## src/rtl/huff_code_emit_if.sv

```systemverilog
// Symbol, table-RAM and packed-byte signals of the Huffman code emitter.
// Valid/ready: a beat transfers on a rising clk edge where valid & ready are both high; the sender holds data and valid stable until then.
interface huff_code_emit_if #(
  parameter int ADDR_W = 10
);
  logic [7:0]        sym_in;
  logic              sym_valid;
  logic              sym_last;
  logic              sym_ready;
  logic [ADDR_W-1:0] emit_addr;
  logic              emit_R;
  logic [7:0]        table_data;
  logic [7:0]        out_byte;
  logic              out_valid;
  logic              out_ready;

  modport master (
    input  sym_in, sym_valid, sym_last, table_data, out_ready,
    output sym_ready, emit_addr, emit_R, out_byte, out_valid
  );

  modport slave (
    output sym_in, sym_valid, sym_last, table_data, out_ready,
    input  sym_ready, emit_addr, emit_R, out_byte, out_valid
  );
endinterface

```

## src/rtl/huff_code_emit.sv

```systemverilog
// Huffman code emitter: looks up each symbol's length/code in the table RAM and packs codes MSB-first into bytes.
// Optional HUFF_BIT_COUNT_EN adds total_bits, the summed code length of all accepted symbols.
module huff_code_emit #(
  parameter int ADDR_W    = 10,
  parameter int LEN_BASE  = 0,
  parameter int CODE_BASE = 128
) (
  input  logic                 clk,
  input  logic                 reset,
  huff_code_emit_if.master     bus,
  input  logic                 emit_start,
  output logic                 sym_err,
  output logic                 emit_finish,
`ifdef HUFF_BIT_COUNT_EN
  output logic [15:0]          total_bits,
`endif
  output logic [3:0]           dbg_state
);

  typedef enum logic [3:0] {
    S_IDLE    = 4'd0,
    S_GET     = 4'd1,
    S_RD_LEN  = 4'd2,
    S_LWAIT   = 4'd3,
    S_RD_CODE = 4'd4,
    S_CWAIT   = 4'd5,
    S_APPEND  = 4'd6,
    S_EMIT    = 4'd7,
    S_FLUSH   = 4'd8,
    S_DONE    = 4'd9
  } state_t;

  localparam logic [ADDR_W-1:0] LEN_A  = ADDR_W'(LEN_BASE);
  localparam logic [ADDR_W-1:0] CODE_A = ADDR_W'(CODE_BASE);

  state_t      state;
  logic [6:0]  sym_r;
  logic        last_r;
  logic [3:0]  len_r;
  logic [7:0]  code_r;
  logic [15:0] acc;
  logic [3:0]  nbits;

  logic [3:0]  tbl_len;
  logic        len_bad;
  logic [15:0] code_mask;
  logic [15:0] append_bits;
  logic [15:0] acc_next;
  logic [4:0]  nbits_sum;

  assign dbg_state = state;

  // The code byte may carry junk below its length, so only the top len bits are kept.
  always_comb begin
    tbl_len     = bus.table_data[3:0];
    len_bad     = (tbl_len == 4'd0) || (tbl_len > 4'd8);
    code_mask   = ~(16'hFFFF >> len_r);
    append_bits = ({code_r, 8'h00} & code_mask) >> nbits;
    acc_next    = acc | append_bits;
    nbits_sum   = {1'b0, nbits} + {1'b0, len_r};
  end

  always_ff @(posedge clk or negedge reset) begin
    if (!reset) begin
      state         <= S_IDLE;
      sym_r         <= '0;
      last_r        <= 1'b0;
      len_r         <= '0;
      code_r        <= '0;
      acc           <= '0;
      nbits         <= '0;
      sym_err       <= 1'b0;
      emit_finish   <= 1'b0;
      bus.sym_ready <= 1'b0;
      bus.emit_addr <= '0;
      bus.emit_R    <= 1'b0;
      bus.out_byte  <= '0;
      bus.out_valid <= 1'b0;
    end else begin
      sym_err     <= 1'b0;
      emit_finish <= 1'b0;
      case (state)
        S_IDLE: begin
          if (emit_start) begin
            state         <= S_GET;
            bus.sym_ready <= 1'b1;
          end
        end
        S_GET: begin
          if (bus.sym_valid && bus.sym_ready) begin
            sym_r  <= bus.sym_in[6:0];
            last_r <= bus.sym_last;
            if (bus.sym_in[7]) begin
              sym_err <= 1'b1;
              if (bus.sym_last) begin
                state         <= S_FLUSH;
                bus.sym_ready <= 1'b0;
              end
            end else begin
              bus.sym_ready <= 1'b0;
              bus.emit_addr <= LEN_A + ADDR_W'(bus.sym_in[6:0]);
              bus.emit_R    <= 1'b1;
              state         <= S_RD_LEN;
            end
          end
        end
        S_RD_LEN: state <= S_LWAIT;
        S_LWAIT: begin
          len_r <= tbl_len;
          if (len_bad) begin
            sym_err    <= 1'b1;
            bus.emit_R <= 1'b0;
            if (last_r) begin
              state <= S_FLUSH;
            end else begin
              state         <= S_GET;
              bus.sym_ready <= 1'b1;
            end
          end else begin
            bus.emit_addr <= CODE_A + ADDR_W'(sym_r);
            state         <= S_RD_CODE;
          end
        end
        S_RD_CODE: state <= S_CWAIT;
        S_CWAIT: begin
          code_r     <= bus.table_data;
          bus.emit_R <= 1'b0;
          state      <= S_APPEND;
        end
        S_APPEND: begin
          acc   <= acc_next;
          nbits <= nbits_sum[3:0];
          if (nbits_sum[3]) begin
            bus.out_byte  <= acc_next[15:8];
            bus.out_valid <= 1'b1;
            state         <= S_EMIT;
          end else if (last_r) begin
            state <= S_FLUSH;
          end else begin
            state         <= S_GET;
            bus.sym_ready <= 1'b1;
          end
        end
        S_EMIT: begin
          if (bus.out_ready) begin
            bus.out_valid <= 1'b0;
            acc           <= {acc[7:0], 8'h00};
            nbits         <= nbits - 4'd8;
            if (last_r) begin
              state <= S_FLUSH;
            end else begin
              state         <= S_GET;
              bus.sym_ready <= 1'b1;
            end
          end
        end
        S_FLUSH: begin
          // A partial byte is presented one cycle after entry; an empty accumulator finishes at once.
          if (bus.out_valid) begin
            if (bus.out_ready) begin
              bus.out_valid <= 1'b0;
              nbits         <= '0;
              acc           <= '0;
              emit_finish   <= 1'b1;
              state         <= S_DONE;
            end
          end else if (nbits != 4'd0) begin
            bus.out_byte  <= acc[15:8];
            bus.out_valid <= 1'b1;
          end else begin
            emit_finish <= 1'b1;
            state       <= S_DONE;
          end
        end
        S_DONE: begin
          acc   <= '0;
          nbits <= '0;
          state <= S_IDLE;
        end
        default: state <= S_IDLE;
      endcase
    end
  end

`ifdef HUFF_BIT_COUNT_EN
  logic [16:0] bits_sum;

  always_comb begin
    bits_sum = {1'b0, total_bits} + 17'(tbl_len);
  end

  always_ff @(posedge clk or negedge reset) begin
    if (!reset) begin
      total_bits <= '0;
    end else if (state == S_IDLE && emit_start) begin
      total_bits <= '0;
    end else if (state == S_LWAIT && !len_bad) begin
      total_bits <= bits_sum[16] ? 16'hFFFF : bits_sum[15:0];
    end
  end
`endif

endmodule

```

## src/flat_wrapper.sv

```systemverilog
// flat-port wrapper written by rule: the top's interface ports become plain ports
module huff_code_emit_flat 
#(
  parameter int ADDR_W    = 10,
  parameter int LEN_BASE  = 0,
  parameter int CODE_BASE = 128
)
  (clk, reset, emit_start, sym_err, emit_finish, dbg_state, bus_sym_in, bus_sym_valid, bus_sym_last, bus_table_data, bus_out_ready, bus_sym_ready, bus_emit_addr, bus_emit_R, bus_out_byte, bus_out_valid);
  huff_code_emit_if #(.ADDR_W(ADDR_W)) bus_i ();
  input  logic clk;
  input  logic reset;
  input  logic emit_start;
  output logic sym_err;
  output logic emit_finish;
  output logic [3:0] dbg_state;
  input wire logic [$bits(bus_i.sym_in)-1:0] bus_sym_in;
  input wire logic [$bits(bus_i.sym_valid)-1:0] bus_sym_valid;
  input wire logic [$bits(bus_i.sym_last)-1:0] bus_sym_last;
  input wire logic [$bits(bus_i.table_data)-1:0] bus_table_data;
  input wire logic [$bits(bus_i.out_ready)-1:0] bus_out_ready;
  output wire logic [$bits(bus_i.sym_ready)-1:0] bus_sym_ready;
  output wire logic [$bits(bus_i.emit_addr)-1:0] bus_emit_addr;
  output wire logic [$bits(bus_i.emit_R)-1:0] bus_emit_R;
  output wire logic [$bits(bus_i.out_byte)-1:0] bus_out_byte;
  output wire logic [$bits(bus_i.out_valid)-1:0] bus_out_valid;
  assign bus_i.sym_in = bus_sym_in;
  assign bus_i.sym_valid = bus_sym_valid;
  assign bus_i.sym_last = bus_sym_last;
  assign bus_i.table_data = bus_table_data;
  assign bus_i.out_ready = bus_out_ready;
  assign bus_sym_ready = bus_i.sym_ready;
  assign bus_emit_addr = bus_i.emit_addr;
  assign bus_emit_R = bus_i.emit_R;
  assign bus_out_byte = bus_i.out_byte;
  assign bus_out_valid = bus_i.out_valid;
  huff_code_emit #(.ADDR_W(ADDR_W), .LEN_BASE(LEN_BASE), .CODE_BASE(CODE_BASE)) u_core (.clk(clk), .reset(reset), .bus(bus_i), .emit_start(emit_start), .sym_err(sym_err), .emit_finish(emit_finish), .dbg_state(dbg_state));
endmodule
```

## config.mk

```make
export PLATFORM = ihp-sg13g2
export DESIGN_NAME = huff_code_emit_flat
export DESIGN_NICKNAME = d
export VERILOG_FILES = /design/src/rtl/huff_code_emit_if.sv /design/src/rtl/huff_code_emit.sv /design/src/flat_wrapper.sv
export SDC_FILE = /design/constraint.sdc
export NUM_CORES = 1
export LEC_CHECK = 0
export BUFFER_PORTS_ARGS = -buffer_cell sg13g2_buf_4
export CAP_MARGIN = 20
export CORE_UTILIZATION = 40
export DETAILED_ROUTE_END_ITERATION = 10
export PLACE_DENSITY_LB_ADDON = 0.3
export SYNTH_ARGS = -nofsm -noshare
export SYNTH_HDL_FRONTEND = slang
export SYNTH_SLANG_ARGS = --single-unit
```

## constraint.sdc

```tcl
create_clock -name clk -period 1.6 [get_ports clk]
set_input_delay 0.24 -clock clk [delete_from_list [all_inputs] [get_ports clk]]
set_output_delay 0.24 -clock clk [all_outputs]
set_load 0.01 [all_outputs]
```

Word level (Yosys, flattened, before mapping):

Index checks and enable logic that the tools add are counted.

* output and inout bits: 27
* bits of input ports: 22
* flip-flop bits (word level): 67
* word-level logic and storage cells: 121

* equality and inequality tests: 24
* bitwise operators: 3
* add/subtract/negate cells: 3
* magnitude comparators: 1
* shift-type cells: 2
* reductions and logical operators: 19
* muxes and demuxes: 55

Operators by type and width (count)
* 16-bit case mux with 4 select lines: 1
* 4-bit 2-to-1 mux: 14
* 16-bit 2-to-1 mux: 3
* 4-bit case mux with 9 select lines: 1
* 10-bit 2-to-1 mux: 3
* 8-bit 2-to-1 mux: 3
* 1-bit 2-to-1 mux: 23
* 10-bit case mux with 2 select lines: 1
* 16-bit AND: 1
* 4-bit by 3-bit equality test with 1-bit output, second input constant: 4
* 16-bit NOT: 1
* 16-bit OR: 1
* 4-bit case mux with 4 select lines: 1
* 8-bit case mux with 2 select lines: 1
* 4-bit AND reduction: 4
* 16-bit by 4-bit right shift with 16-bit output: 1
* 16-bit by 4-bit right shift with 16-bit output, first input constant: 1
* 2-bit != test, second input constant: 7
* 2-bit by 1-bit != test with 1-bit output, second input constant: 5
* 8-bit by 7-bit adder with 9-bit output, first input constant: 1
* 4-bit by 2-bit equality test with 1-bit output, second input constant: 2
* 4-bit equality test, second input constant: 2
* 4-bit logical NOT: 2
* 4-bit nonzero test: 2
* other kinds (18): 22

Logic depth before layout (Yosys ltp):

Gate-level depths: netlist (run 1).

* depth in word-level cells: 7
* gate-level depth with buffers: 10
* depth with buffers taken out: 6

Worst setup path before layout (run 1):

OpenSTA, ideal clock, no wires.

* path type: flip-flop to flip-flop
* start: register u_core.state[1] (netlist: u_core.dbg_state[1])
* end: register u_core.bus.out_byte[0] (netlist name)
* required time: 1.482 ns
* library setup time: 0.118 ns
* cell stages (with the launch flop): 11
* data arrival time: 1.231 ns
* slack: 0.251 ns
* clock period less this slack: 1.349 ns
* path buffers: 4
* cell sequence: dfrbpq_1 -> buf_16 -> nand3b_1 -> nand2b_1 -> buf_4 -> or2_1 -> mux2_1 -> buf_4 -> and2_1 -> buf_8 -> mux2_1

* word-level cells in the longest chain between the ends: 3
* elaborated cells between the ends (all ways): 8
* those cells by class: eq/ne: 5; mux: 1; reduce/logical: 2

RTL lines
* start, declared: RTL line huff_code_emit.sv:36 `state_t state;`
* start signal, assigned: RTL line huff_code_emit.sv:65 `state <= S_IDLE;`
* start signal, assigned: RTL line huff_code_emit.sv:85 `state <= S_GET;`
* start signal, assigned: RTL line huff_code_emit.sv:96 `state <= S_FLUSH;`
* 4-bit equality test / 4-bit by 3-bit equality test with 1-bit output (equally long branches): RTL line huff_code_emit.sv:82 `case (state)`
* 2-bit != test (no source line) (tied with other cells)
* 4-bit AND reduction (no source line)

Parallel ways exist; a longest one is shown, timed or not.
A chain may end at the register's enable or synchronous reset.

Worst setup path after layout (run 1):

* start: register u_core.len_r[2]
* end: register u_core.acc[8]

* word-level cells in the longest chain between the ends: 6

RTL lines
* start, declared: RTL line huff_code_emit.sv:39 `logic [3:0] len_r;`
* start signal, assigned: RTL line huff_code_emit.sv:109 `len_r <= tbl_len;`
* 16-bit by 4-bit right shift with 16-bit output: RTL line huff_code_emit.sv:57 `code_mask = ~(16'hFFFF >> len_r);`
* 16-bit NOT: RTL line huff_code_emit.sv:57
* 16-bit AND: RTL line huff_code_emit.sv:58 `append_bits = ({code_r, 8'h00} & code_mask) >> nbits;`
* 16-bit by 4-bit right shift with 16-bit output: RTL line huff_code_emit.sv:58
* 16-bit OR: RTL line huff_code_emit.sv:59 `acc_next = acc | append_bits;`
* 16-bit case mux with 4 select lines: RTL line huff_code_emit.sv:82
* end signal, assigned: RTL line huff_code_emit.sv:131 `acc <= acc_next;`
* end signal, assigned: RTL line huff_code_emit.sv:147 `acc <= {acc[7:0], 8'h00};`
* end, declared: RTL line huff_code_emit.sv:41 `logic [15:0] acc;`

No other way between the ends.

==> results of run 1 <==
sequential cells by signal, summed over array words and instances (netlist names):
register / flops
u_core.len_r: 4
u_core.dbg_state: 4
u_core.bus.emit_addr: 8
u_core.emit_finish: 1
u_core.sym_err: 1
u_core.last_r: 1
u_core.bus.out_valid: 1
u_core.code_r: 8
u_core.sym_r: 7
u_core.acc: 16
u_core.nbits: 4
u_core.bus.out_byte: 8
u_core.bus.emit_R: 1
u_core.bus.sym_ready: 1
cells by family after synthesis:
logic type,Yosys count
compound gates,103
xor+xnor,5
buf+inv,46
flops,65
mux,36
other cells,1
simple gates,157
metal layers:
| layer | up-vias | global-route usage | share of wire |
|---|---|---|---|
| Metal5 | - | 0 | 0 |
| Metal4 | 0 | 0.00185 | 0.038 |
| Metal3 | 82 | 0.110 | 0.46 |
| Metal2 | 1476 | 0.167 | 0.50 |
| Metal1 | 1668 | - | - |
worst max-delay path: stages, from the launching register on:
cell      delay, ns
dfrbpq_1       0.23
buf_1          0.19
buf_1          0.12
a21o_1         0.10
nand3_1        0.08
a22oi_1        0.15
mux2_1         0.18
a21oi_1        0.10
o21ai_1        0.11
worst paths after layout:
path	endpoint	cells past startpoint	slack [ns]	start
worst max-delay path	u_core.acc[8]	8	0.20	u_core.len_r[2]
worst min-delay path	u_core.len_r[3]	3	0.07	bus_table_data[3]
worst max register to register	u_core.acc[8]	8	0.20	u_core.len_r[2]
worst min register to register	u_core.acc[15]	2	0.29	u_core.acc[7]
max in group asynchronous	u_core.code_r[3]	3	1.03	reset
min in group asynchronous	u_core.sym_r[1]	1	0.11	reset
final cells by class:
class | instances | area [sq um]
clock inverter | 15 | 81.6
inverter | 15 | 81.6
tie | 2 | 14.5
timing repair buffer | 95 | 1030
clock buffer | 17 | 392
fill | 964 | 8240
sequential | 65 | 3180
multi-input combinational | 301 | 3140
power by group:
part / total, uW / internal (uW) / switching [uW]
Clock: 1300 / 782 / 514
Sequential: 3560 / 3190 / 374
Combinational: 2760 / 1360 / 1400
stage by stage:
step	total power, uW	area (sq um)
after global placement	6310	7450
after detailed placement	6340	7450
after CTS	7660	7930
after global routing	8120	7930
after floorplan	5490	6760
final	7620	7930
cell usage after synthesis, types with 12 or more instances:
cell type / instances
buf_2: 12
nand2b_1: 15
inv_1: 15
nor2b_1: 16
o21ai_1: 34
nand2_1: 35
nand3_1: 12
dfrbpq_1: 65
mux2_1: 36
a22oi_1: 16
buf_1: 12
and2_1: 14
a21oi_1: 34
a21o_1: 13
nor2_1: 32
==> impl_metrics.toml, run 1 <==
[cts]
cts_sinks = 65
cts_tree = "done"
cts_hold_buf = 0
root_buffer = "buf_4"
post_cts_resized = 0
post-cts-setup-buffer-count = 0
cts-htree-levels = 4
cts_made_buffers = 17
clk_pin_slew_ns = 0.04
clk-insertion-delay-late_ns = 0.35
ctsLongestPathBuffers = 2

[synthesis]
synth_comb_area_leader = "simple AND/OR/NAND/NOR gates"
synth_area_leaders = "dfrbpq_1 (47%), mux2_1 (9.7%), a21oi_1 (4.6%)"
synthMuxAreaShare = 0.0968
synth_seq_cells = 65
syn_area_sq_um = 6750
yosysWarningCount = 1
synth_compound_area_frac = 0.154
synth_cell_types = 33
yosys.area_share.simple = 0.203
ys.flop_type = "dfrbpq_1"
yosysSeqAreaShare = 0.472
netlist.top_cell.by_area = "dfrbpq_1"
synthCells = 413
postSynthAreaPerCell_sq_um = 16.3
synth.top_cell.area_share = 0.472
synthXorXnorAreaFrac = 0.0108

[timing]
clock_skew_ns = 0.0143
hold_violations = 0
report.final.setup_viol = 0
fmax_ghz = 0.715
min_period_ns = 1.40
fin_ws_ns = 0.202
tightestPinTransition_ns = 0.307
rsz0062_at_grt = "no"
holdWs_ns = 0.0735
post-route-period-util = 0.874
fin_tns_setup_ns = 0
slew_viol_final = 0
drv_fanout = 1
slew-limit-headroom = 0.877

[setup_path]
critPathArrivalTime_ns = 1.60
cp-end-kind = "flop"
start_kind = "flop"
worstSetupPathType = "flop to flop"
critPathRequiredTime_ns = 1.81
cp_max_fo = 8

[floorplanning]
rows = 33
die_w_um = 165
ios = 49
dieArea_sq_um = 27200
initial_core_util = 0.418
taps = 0
die_h_um = 165
core_area_sq_um = 16200

[pwr]
p_leak_uw = 0.559
power_density_nw_per_um2 = 961
ir_drop_v = 0.00665

[placed_design]
placed_cells_incl_taps = 478
gp_congestion = 0.479
hpwl_mm = 9.85
io_buffer_count = 46
pre_cts_ws_ns = 0.120

[finish]
layout_commonest_cell = "dfrbpq_1"
mostFrequentLayoutCells = "dfrbpq_1 (65), buf_4 (47), buf_1 (45)"
final_cells = 510
post-route-util = 0.490
drive_gt1_frac = 0.137
diodes = 0
area_growth_pct = 17.4
fin_nets = 519

[route]
drt_iter0_drc = 247
routed-wl-metal3_mm = 5.93
wl_metal2_mm = 6.33
drc_errors = 0
routed_wirelength_mm = 12.7
route.vias.total = 3226
metal4_length_um = 486
ant_nets = 0
drt_pass1_iterations = 4
wl_per_cell_um = 25.0
vias_per_cell = 6.33

[global_route]
grt-ovfl-total = 0
first_global_vias = 3237
grt_util_all_layers = 0.0682
grt_max_degree = 17
grt_pass1_wl_mm = 20.6
antenna_found_initial = 0

[job]
cap_violations = 0

[run_status]
violations = "max-fanout violations"
status = "finished with violations"

[min_path]
hold_path.class = "input pin to flop"
Note: power is estimated with default switching activity, not from simulation.
==> run 2, diff against run 1 <==
- PLACE_DENSITY_LB_ADDON: 0.3 -> 0.25
==> impl_metrics.toml, run 2 (same netlist as run 1, synthesis figures left out) <==
[route]
drt_iter0_drc = 135
drc_errors = 0
route.vias.total = 3147
wl_per_cell_um = 25.5
drt_pass1_iterations = 4
ant_nets = 0
vias_per_cell = 6.16
routed_wirelength_mm = 13.0

[cts]
cts_hold_buf = 0
ctsLongestPathBuffers = 2
cts-htree-levels = 4
clk-insertion-delay-late_ns = 0.34
cts_sinks = 65
root_buffer = "buf_4"
post-cts-setup-buffer-count = 0
cts_made_buffers = 17
post_cts_resized = 0
cts_tree = "done"
clk_pin_slew_ns = 0.03

[timing]
min_period_ns = 1.40
hold_violations = 0
post-route-period-util = 0.876
rsz0062_at_grt = "no"
drv_fanout = 1
clock_skew_ns = 0.00762
slew_viol_final = 0
report.final.setup_viol = 0
fmax_ghz = 0.714
tightestPinTransition_ns = 0.389
slew-limit-headroom = 0.845
fin_tns_setup_ns = 0

[setup_path]
worstReg2RegEnd = "u_core.bus.sym_ready"
rrSetupSlack_ns = 0.20
cp-end-kind = "flop"
rr_startpoint = "u_core.len_r[0]"
critPathRequiredTime_ns = 1.82
worstSetupPathType = "flop to flop"
rr_worst_depth = 7
start_kind = "flop"
cp_max_fo = 8
critPathArrivalTime_ns = 1.62

[run_status]
violations = "max-fanout violations"
status = "finished with violations"

[finish]
fin_nets = 520
diodes = 0
mostFrequentLayoutCells = "dfrbpq_1 (65), buf_4 (48), buf_1 (40)"
regMostFlops = "u_core.acc"
drive_gt1_frac = 0.149
post-route-util = 0.493
area_growth_pct = 18.0
largest_register_ffs = 16
layout_commonest_cell = "dfrbpq_1"

[min_path]
min_from = "bus_table_data[3]"
hold_path_depth = 3
whs_endpoint = "u_core.len_r[3]"
hold_path.class = "input pin to flop"

[placed_design]
io_buffer_count = 46
hpwl_mm = 10.1
gp_congestion = 0.489

[global_route]
grt_max_degree = 17
grt-ovfl-total = 0
grt_util_all_layers = 0.0686
antenna_found_initial = 0
first_global_vias = 3364
grt_pass1_wl_mm = 21.0

[floorplanning]
ios = 49
core_area_sq_um = 16200
taps = 0
rows = 33
die_h_um = 165
die_w_um = 165
initial_core_util = 0.418
dieArea_sq_um = 27200

[pwr]
power_density_nw_per_um2 = 961
ir_drop_v = 0.0115
p_leak_uw = 0.557

[job]
cap_violations = 0
run 2: worst max-delay path by stage:
stage | endpoint | cells after the start | slack [ns] | start
global route | u_core.bus.sym_ready | 7 | 0.08 | u_core.len_r[1]
detailed placement | u_core.bus.emit_addr[4] | 8 | 0.12 | bus_table_data[2]
finish | u_core.bus.sym_ready | 7 | 0.20 | u_core.len_r[0]
CTS | u_core.sym_r[3] | 5 | 0.21 | u_core.dbg_state[0]
global placement | u_core.sym_r[6] | 5 | 0.20 | u_core.dbg_state[0]
floorplan | u_core.bus.out_byte[0] | 10 | 0.25 | u_core.dbg_state[1]
run 2: report_power, final:
part | switching, uW | internal, uW
Sequential | 373 | 3190
Combinational | 1440 | 1380
Clock | 495 | 781
Total | 2310 | 5350
run 2: worst max-delay path: stages, from the launching register on:
cell and delay (ns):
dfrbpq_1 0.27, a22oi_1 0.10, or2_1 0.14, a21oi_1 0.15, mux2_1 0.15, buf_1 0.14
nand4_1 0.16, mux2_1 0.17
run 2: stage by stage:
stage	total power [uW]	hold WS, ns	cells	instance area, sq um	setup slack, ns
4_1_cts	7710	0.0596	511	7960	0.206
6_report	7660	0.0794	511	7960	0.199
2_1_floorplan	5490	0.262	414	6760	0.251
5_1_grt	8170	0.0454	511	7960	0.0765
3_3_place_gp	6360	0.274	479	7490	0.204
3_5_place_dp	6400	0.277	479	7490	0.125
run 2: layout make-up:
type | instances | area [sq um]
clock buffers | 17 | 392
clock inverters | 15 | 81.6
fillers | 963 | 8200
inverters | 15 | 81.6
multi-input cells | 301 | 3140
flip-flops and latches | 65 | 3180
tie cells | 2 | 14.5
repair buffers | 96 | 1070
run 2: metal layers:
| metal | track usage | routed length, um | vias up | share of wire |
|---|---|---|---|---|
| Metal1 | - | - | 1676 | - |
| Metal2 | 0.165 | 6560 | 1413 | 0.50 |
| Metal3 | 0.113 | 6090 | 58 | 0.47 |
| Metal4 | 0.00219 | 406 | 0 | 0.031 |
| Metal5 | 0 | 0 | - | 0 |
